`config.mk`:
```
export PLATFORM = asap7
export DESIGN_NAME = noc_demux_pipe_flat
export DESIGN_NICKNAME = d
export VERILOG_FILES = /design/src/rtl/noc_demux_pipe_pkg.sv /design/src/rtl/noc_demux_pipe_if.sv /design/src/rtl/noc_demux_pipe_fifo.sv /design/src/rtl/noc_demux_pipe.sv /design/src/flat_wrapper.sv
export SDC_FILE = /design/constraint.sdc
export NUM_CORES = 1
export LEC_CHECK = 0
export ABC_AREA = 1
export ABC_CLOCK_PERIOD_IN_PS = 500
export CORE_ASPECT_RATIO = 0.6
export CORE_UTILIZATION = 45
export CORNER = TC
export CTS_CLUSTER_DIAMETER = 20
export DETAILED_ROUTE_END_ITERATION = 8
export DONT_BUFFER_PORTS = 1
export GPL_TIMING_DRIVEN = 0
export PLACE_DENSITY_LB_ADDON = 0.25
export SYNTH_ARGS = -nofsm -noshare
export SYNTH_HDL_FRONTEND = slang
export SYNTH_SLANG_ARGS = --single-unit
```
`constraint.sdc`:
```
# times in ps, capacitances in fF
create_clock -name CLK -period 500 [get_ports CLK]
set_clock_uncertainty 10 [all_clocks]
set_input_delay 100 -clock CLK [delete_from_list [all_inputs] [get_ports CLK]]
set_output_delay 100 -clock CLK [all_outputs]
set_load 2 [all_outputs]
```
`src/rtl/noc_demux_pipe_pkg.sv`:
```
// noc_pkg: shared NOC beat type, header field offsets and demux state encoding
package noc_pkg;
  typedef logic [143:0] NOCDataH;
  localparam int DEST_LSB = 0;
  localparam int LEN_LSB = 8;
  localparam logic [7:0] BCAST_ID = 8'hFF;
  typedef enum logic [1:0] {IDLE, LOCAL, FWD, BCAST} demux_state_t;
endpackage

```
`src/rtl/noc_demux_pipe_if.sv`:
```
// PipeIn/PipeOut: enq-style push stream and deq-style pull stream handshakes
interface PipeIn #(parameter int WIDTH = 144);
  logic enq__ENA;
  logic [WIDTH-1:0] enq_v;
  logic enq__RDY;
  modport server(input enq__ENA, enq_v, output enq__RDY);
  modport client(output enq__ENA, enq_v, input enq__RDY);
endinterface

interface PipeOut #(parameter int WIDTH = 144);
  logic deq__ENA;
  logic [WIDTH-1:0] deq_v;
  logic deq__RDY;
  modport server(input deq__ENA, output deq_v, deq__RDY);
  modport client(output deq__ENA, input deq_v, deq__RDY);
endinterface

```
`src/rtl/noc_demux_pipe_fifo.sv`:
```
// noc_fifo: power-of-two FIFO with registered full/empty flags
module noc_fifo #(
  parameter int WIDTH = 144,
  parameter int DEPTH = 2
) (
  input logic CLK,
  input logic nRST,
  PipeIn.server in,
  PipeOut.server out
);
  localparam int AW = $clog2(DEPTH);
  logic [WIDTH-1:0] mem [DEPTH];
  logic [AW-1:0] wrPtr, rdPtr;
  logic full, empty, doPush, doPop;
  assign doPop = out.deq__ENA && !empty;
  assign doPush = in.enq__ENA && (!full || doPop);
  assign in.enq__RDY = !full;
  assign out.deq__RDY = !empty;
  assign out.deq_v = mem[rdPtr];
  always_ff @(posedge CLK)
    if (doPush) mem[wrPtr] <= in.enq_v;
  always_ff @(posedge CLK or negedge nRST)
    if (!nRST) begin
      wrPtr <= '0;
      rdPtr <= '0;
      full <= 1'b0;
      empty <= 1'b1;
    end else begin
      if (doPush) wrPtr <= wrPtr + AW'(1);
      if (doPop) rdPtr <= rdPtr + AW'(1);
      if (doPush != doPop) begin
        full <= doPush && (wrPtr + AW'(1) == rdPtr);
        empty <= doPop && (rdPtr + AW'(1) == wrPtr);
      end
    end
endmodule

```
`src/rtl/noc_demux_pipe.sv`:
```
// noc_demux_pipe: routes packets by header dest to local out, forward FIFO, or both
module noc_demux_pipe
  import noc_pkg::*;
#(
  parameter int WIDTH = 144,
  parameter logic [7:0] MY_ID = 8'h00,
  parameter int FWD_DEPTH = 2
) (
  input logic CLK,
  input logic nRST,
  PipeIn.server in,
  PipeIn.client out,
  PipeIn.client forward
);
  demux_state_t state, route, hdrRoute;
  logic [7:0] remain, dest, len;
  logic inRdy, accept, fifoFull;
  PipeIn #(.WIDTH(WIDTH)) fifoIn();
  PipeOut #(.WIDTH(WIDTH)) fifoOut();
  noc_fifo #(.WIDTH(WIDTH), .DEPTH(FWD_DEPTH)) fwdFifo (
    .CLK(CLK),
    .nRST(nRST),
    .in(fifoIn),
    .out(fifoOut)
  );
  assign dest = in.enq_v[DEST_LSB +: 8];
  assign len = in.enq_v[LEN_LSB +: 8];
  assign fifoFull = !fifoIn.enq__RDY;
  always_comb begin
    hdrRoute = dest == MY_ID ? LOCAL : dest == BCAST_ID ? BCAST : FWD;
    route = state == IDLE ? hdrRoute : state;
    inRdy = nRST && (state == LOCAL ? out.enq__RDY :
                     state == FWD ? !fifoFull : out.enq__RDY && !fifoFull);
    accept = in.enq__ENA && inRdy;
  end
  assign in.enq__RDY = inRdy;
  assign out.enq__ENA = accept && route != FWD;
  assign out.enq_v = out.enq__ENA ? in.enq_v : '0;
  assign fifoIn.enq__ENA = accept && route != LOCAL;
  assign fifoIn.enq_v = in.enq_v;
  assign forward.enq__ENA = nRST && fifoOut.deq__RDY;
  assign forward.enq_v = fifoOut.deq_v;
  assign fifoOut.deq__ENA = forward.enq__ENA && forward.enq__RDY;
  always_ff @(posedge CLK or negedge nRST)
    if (!nRST) begin
      state <= IDLE;
      remain <= '0;
    end else if (accept) begin
      if (state == IDLE) begin
        remain <= len;
        state <= len == 8'd0 ? IDLE : hdrRoute;
      end else begin
        remain <= remain - 8'd1;
        if (remain == 8'd1) state <= IDLE;
      end
    end
endmodule

```
`src/flat_wrapper.sv`:
```
// flat-port wrapper written by rule: the top's interface ports become plain ports
module noc_demux_pipe_flat import noc_pkg::*;
#(
  parameter int WIDTH = 144,
  parameter logic [7:0] MY_ID = 8'h00,
  parameter int FWD_DEPTH = 2
)
  (CLK, nRST, in_enq__ENA, in_enq_v, in_enq__RDY, out_enq__ENA, out_enq_v, out_enq__RDY, forward_enq__ENA, forward_enq_v, forward_enq__RDY);
  PipeIn #(.WIDTH(WIDTH)) in_i ();
  PipeIn #(.WIDTH(WIDTH)) out_i ();
  PipeIn #(.WIDTH(WIDTH)) forward_i ();
  input logic CLK;
  input logic nRST;
  input wire logic [$bits(in_i.enq__ENA)-1:0] in_enq__ENA;
  input wire logic [$bits(in_i.enq_v)-1:0] in_enq_v;
  output wire logic [$bits(in_i.enq__RDY)-1:0] in_enq__RDY;
  output wire logic [$bits(out_i.enq__ENA)-1:0] out_enq__ENA;
  output wire logic [$bits(out_i.enq_v)-1:0] out_enq_v;
  input wire logic [$bits(out_i.enq__RDY)-1:0] out_enq__RDY;
  output wire logic [$bits(forward_i.enq__ENA)-1:0] forward_enq__ENA;
  output wire logic [$bits(forward_i.enq_v)-1:0] forward_enq_v;
  input wire logic [$bits(forward_i.enq__RDY)-1:0] forward_enq__RDY;
  assign in_i.enq__ENA = in_enq__ENA;
  assign in_i.enq_v = in_enq_v;
  assign in_enq__RDY = in_i.enq__RDY;
  assign out_enq__ENA = out_i.enq__ENA;
  assign out_enq_v = out_i.enq_v;
  assign out_i.enq__RDY = out_enq__RDY;
  assign forward_enq__ENA = forward_i.enq__ENA;
  assign forward_enq_v = forward_i.enq_v;
  assign forward_i.enq__RDY = forward_enq__RDY;
  noc_demux_pipe #(.WIDTH(WIDTH), .MY_ID(MY_ID), .FWD_DEPTH(FWD_DEPTH)) u_core (.CLK(CLK), .nRST(nRST), .in(in_i), .out(out_i), .forward(forward_i));
endmodule
```
* Yosys cells after proc, flatten, opt, wreduce, memory -nomap -nowiden
Memories as Yosys holds them, arrays and structs flattened.
Index checks and enable logic that the tools add are counted.
** Word-level totals
- Memories :: 1
- Logic and storage cells :: 50
- RAM bits :: 288
- Output and inout bits :: 291
- Register bits after elaboration :: 14
- Input bits :: 149
** Memory list
- u_core.fwdFifo.mem :: words 2, bits a word 144, read ports 1, clocked after memory_dff 0, write ports 1, line noc_demux_pipe_fifo.sv:12 : logic [WIDTH-1:0] mem [DEPTH];
** Operators by class
- Add/sub/neg operators :: 3
- Reductions and logical operators :: 19
- Eq/ne operators :: 9
- Mux-type cells :: 12
** Operators by type and width (number)
- 144-bit two-way mux :: 1
- 8-bit logical NOT :: 2
- 1-bit logical AND :: 11
- 2-bit two-way mux :: 5
- 8-bit by 1-bit equality test with 1-bit output (second input constant) :: 1
- 8-bit equality test (second input constant) :: 1
- 8-bit two-way mux :: 1
- 8-bit by 1-bit subtractor with 8-bit output (second input constant) :: 1
- 1-bit two-way mux :: 5
- 1-bit adder (second input constant) :: 2
- 1-bit equality test :: 2
- 2-bit by 1-bit equality test with 1-bit output (second input constant) :: 1
- 2-bit equality test (second input constant) :: 1
- 1-bit logical NOT :: 2
- 2-bit logical NOT :: 1
- 2-bit by 1-bit inequality test with 1-bit output (second input constant) :: 1
- 2-bit inequality test (second input constant) :: 1
- 2-bit AND reduction :: 1
- 2-bit nonzero test :: 1
- 1-bit logical OR :: 1
- 1-bit inequality test :: 1

* Longest topological paths before layout
- Depth in word-level cells :: 10
- Gate-level depth with buffers :: 10
- Gate-level depth less buffers :: 8

* Hierarchy
A second synthesis with hierarchy kept.
** Second synthesis, totals
- Cell total of the unflattened synthesis :: 2332
- Area total of the unflattened synthesis :: 282.313 um^2
** By module, submodules not included
- noc_fifo :: cells each 1908, times used 1, area an instance 243.603 um^2, seq. area each 85.497 um^2
- noc_demux_pipe :: cells each 424, times used 1, area an instance 38.710 um^2, seq. area each 3.791 um^2

* Worst setup path before layout
OpenSTA, ideal clock, no wires.
- Path kind :: input to output
- Start point :: input in_enq_v[6]
- End point :: output out_enq_v[134]
- Data required time :: 390.0 ps
- Path buffers :: 3
- Path slack :: 93.3 ps
- Arrival time :: 296.7 ps
- Cell stages on the path :: 10
- Path through :: NOR2x1 NAND2x1 NOR2x1 INVx1 AOI21x1 OAI21x1 BUFx3 BUFx4f BUFx3 NOR2x1
** On the way
- Longest elaborated chain between the ends :: 7
- Elaborated cells on any way between the ends :: 8
- Classes of those cells :: 2 x eq/ne; 4 x mux; 2 x reduce/logical
** Ends and longest elaborated chain
- start: declaration :: line flat_wrapper.sv:15 : input wire logic [$bits(in_i.enq_v)-1:0] in_enq_v;
- 8-bit equality test :: line noc_demux_pipe.sv:30 : hdrRoute = dest == MY_ID ? LOCAL : dest == BCAST_ID ? BCAST : FWD;
- 1-bit two-way mux :: line noc_demux_pipe.sv:30
- 2-bit two-way mux * :: line noc_demux_pipe.sv:30
- 2-bit two-way mux * :: line noc_demux_pipe.sv:31 : route = state == IDLE ? hdrRoute : state;
- 2-bit inequality test * :: line noc_demux_pipe.sv:37 : assign out.enq__ENA = accept && route != FWD;
- 1-bit logical AND * :: line noc_demux_pipe.sv:37
- 144-bit two-way mux * :: line noc_demux_pipe.sv:38 : assign out.enq_v = out.enq__ENA ? in.enq_v : '0;
- end: declaration :: line flat_wrapper.sv:18 : output wire logic [$bits(out_i.enq_v)-1:0] out_enq_v;
Mark *: on every way between the ends. The rest lies on a longest branch, timed or not.

* Final worst setup path
- Start point :: register u_core.state[1]
- End point :: output out_enq_v[97]
** On the way
- Longest elaborated chain between the ends :: 7
- Elaborated cells on any way between the ends :: 11
- Classes of those cells :: 3 x eq/ne; 4 x mux; 4 x reduce/logical
** Ends and longest elaborated chain
- start: declaration :: line noc_demux_pipe.sv:15 : demux_state_t state, route, hdrRoute;
- start signal: assignment :: line noc_demux_pipe.sv:51 : state <= len == 8'd0 ? IDLE : hdrRoute;
- 2-bit equality test :: line noc_demux_pipe.sv:33 : state == FWD ? !fifoFull : out.enq__RDY && !fifoFull);
- 1-bit two-way mux :: line noc_demux_pipe.sv:33
- 1-bit two-way mux :: line noc_demux_pipe.sv:32 : inRdy = nRST && (state == LOCAL ? out.enq__RDY :
- 1-bit logical AND :: line noc_demux_pipe.sv:32
- 1-bit logical AND :: line noc_demux_pipe.sv:34 : accept = in.enq__ENA && inRdy;
- 1-bit logical AND * :: line noc_demux_pipe.sv:37
- 144-bit two-way mux * :: line noc_demux_pipe.sv:38
Marked as above.

==> results.yml <==
logic_synthesis:
  synth_area_leader_cell: "DFFHQNx1"
  syn_area_um2: 280
  yosys-top-cells-count: "NOR2x1, INVx1, AOI21x1"
  synth-seq-cells: 302
  async_flop_share_pct: 4.64
  synthTopCellsByArea: "DFFHQNx1, NOR2x1, NOR3x1, AOI21x1, INVx1"
  postSynthCellCount: 2311
  ys.flop_type: "DFFHQNx1"
  yosysUniqueCellTypes: 29
  synth.most_common_cell: "NOR2x1"
  yosys_warnings: 1
  seq_area_frac_synth_pct: 31.9
  avgSynthCellArea_um2: 0.121
  yosysTopAreaCellShare_pct: 30.0
sta:
  finalCritPeriodShare_pct: 97.4
  fin_ws_ps: 13.1
  timing.final.hold_violations: 0
  rsz0062_at_grt: "yes"
  setup_violations: 0
  fin_setup_tns_ps: 0
  drv_slew: 0
  max_freq_ghz: 2.05
  finalCriticalPeriod_ps: 487
  worst_slew_pin_slew_ps: 102
  slew_headroom_pct: 68.2
setup_path:
  crit_arrival_ps: 377
  cp.required_ps: 390
  cp_cell_sequence: "BUFx3, AND2x2, INVx3, AOI21x1, OAI21x1, BUFx10, BUFx12f, BUFx6f, NOR2x1"
  start_kind: "flop"
  worstSetupPathType: "flop to primary output"
  critPathMaxFanout: 10
  max_stage_delay_ps: 57
  end_kind: "primary output"
  critPathSlowestCell: "DFFASRHQNx1"
floorplan:
  die_h_um: 21.3
  start_util_pct: 45.4
  core_um2: 616
  io_pins: 440
  die_w_um: 34.2
  num_rows: 71
  die-area_um2: 729
global_routing:
  grt_pass1_wl_mm: 9.83
  grt-ovfl-total: 0
  grt_pass1_vias: 17100
  grt_start_max_net_pins: 24
  grtUsageTotal_pct: 10.8
pwr:
  irDropWorstVdd_v: 0.00444
  p_leak_uw: 0.212
  power_density_nw_per_um2: 15300
  total_power_uw: 4510
clock_network:
  clkLatencyLatePin_ps: 91
  h-tree-depth: 1
  cts_buffers: 18
  cts_root_buf: "BUFx8"
  clock-sinks: 302
  cts_tree: "done"
  clk_pin_slew_ps: 18
  cts_buffer_depth: 3
route:
  routed_wl_mm: 6.74
  wire_per_inst_um: 2.64
  ant_nets: 0
  via_per_inst: 7.24
  detail_route.iter0.violations: 211
  via_count: 18500
  firstDrtPassIters: 5
  route.detailed.drc: 0
placement:
  placed_cells: 2502
  place_congestion: 0.564
  port_buffers: 0
  dp_hpwl_mm: 5.05
  dp_slack_ps: 32.6
final_layout:
  drive_gt1_share_pct: 10.5
  finalNonFillerCells: 2550
  area_growth_pct: 5.41
  antenna_cells: 0
  nets: 2509
  num-fill-cells: 3128
job:
  maxCapViolCount: 0
hold_path:
  hold_path.class: "primary input to flop"
outcome:
  status: "finished clean"
[path summary, 6_finish.rpt]
path                                startpoint                    endpoint  slack [ps]  cells past startpoint
min reg2reg                u_core.fwdFifo.full         u_core.fwdFifo.full          50                      1
max reg2reg                    u_core.state[0]   u_core.fwdFifo.mem[0][30]         131                     11
max in group asynchronous                 nRST        u_core.fwdFifo.empty         408                      2
min in group asynchronous                 nRST            u_core.remain[2]          20                      2
max                            u_core.state[1]               out_enq_v[97]          13                      9
min                              in_enq_v[142]  u_core.fwdFifo.mem[1][142]           5                      2
[layer usage]
| layer | routed length, um | vias to the layer above | track usage (%) |
|---|---|---|---|
| M7 | 0 | - | 0 |
| M6 | 0 | 0 | 0 |
| M5 | 308 | 0 | 2.30 |
| M3 | 3080 | 1055 | 21.2 |
| M2 | 2690 | 9888 | 25.8 |
| M1 | - | 7180 | - |
| M4 | 659 | 342 | 3.47 |
[placed cells by master, fill, tap and decap left out]
cell          instances
NAND3x1               3
BUFx10                2
CKINVDCx6p67          1
INVx2                 2
DFFASRHQNx1          14
BUFx12f              24
OA21x2                1
BUFx8                 3
INVx3                 3
XNOR2x2               2
INVx1               442
BUFx16f              16
NOR3x2                1
NAND2x1              12
BUFx6f                7
AOI21x1             293
AO21x1              159
NOR2x1              584
BUFx4f               17
NOR2x2                4
AOI22x1               1
XOR2x2                3
DFFHQNx1            288
BUFx2               127
OAI22x1               1
OR3x1                 1
AND4x1                5
BUFx3                26
AND3x1                5
BUFx24                1
AND2x2                6
OAI21x1              13
OR2x2                 1
NOR3x1              288
NAND2x2               2
TIEHIx1              14
[state kept, by name, indices dropped and copies added (netlist names)]
register	flops
u_core.fwdFifo.empty	1
u_core.fwdFifo.full	1
u_core.fwdFifo.mem	288
u_core.fwdFifo.rdPtr	1
u_core.fwdFifo.wrPtr	1
u_core.remain	8
u_core.state	2
[area by class of cell]
type | instances | area, um^2 | area share [%]
tie cells | 14 | 0.612 | 0.208
repair buffers | 16 | 1.21 | 0.410
clock inverters | 3 | 0.496 | 0.168
flip-flops and latches | 302 | 89.3 | 30.3
plain buffers | 178 | 19.1 | 6.48
inverters | 445 | 19.5 | 6.62
clock buffers | 29 | 7.01 | 2.38
multi-input cells | 1385 | 152 | 51.7
well taps | 178 | 5.19 | 1.76
[stage by stage]
stage               cell area [um^2]  hold slack [ps]  utilization, %
floorplan                        280             47.7               -
global placement                 285             50.1            46.4
detailed placement               285             50.3            46.4
CTS                              294           0.0102            47.8
global route                     295            0.182            47.9
finish                           295             5.35            47.9
[power by group]
group	internal, uW	switching (uW)
combinational	749	1620
sequential	1400	185
clock	292	265
total	2440	2080
[cells by family (layout without fill, tap and decap cells)]
logic type	count (synthesis)	after routing	synth area share [%]
AO/OA/AOI/OAI	468	468	17.9
XOR/XNOR	5	5	0.287
buffers and inverters	623	671	13.7
flip-flops	302	302	31.9
other	1	14	0.0156
AND/OR/NAND/NOR	912	912	36.2
[timing repair]
action                                  in CTS  in global routing
endpoints found under the setup margin     145                106
hold buffers                                11                  2
endpoints found under the hold margin       23                  2
setup buffers                                3                  0
resized for setup                           11                  7
[worst max-delay path, delay by kind of cell, from the launching register on]
family	cells	cell delay, ps
AO/OA/AOI/OAI	2	33
flip-flops	1	57
AND/OR/NAND/NOR	2	52
buffers and inverters	5	130
Power figures use the tool's default switching activity.
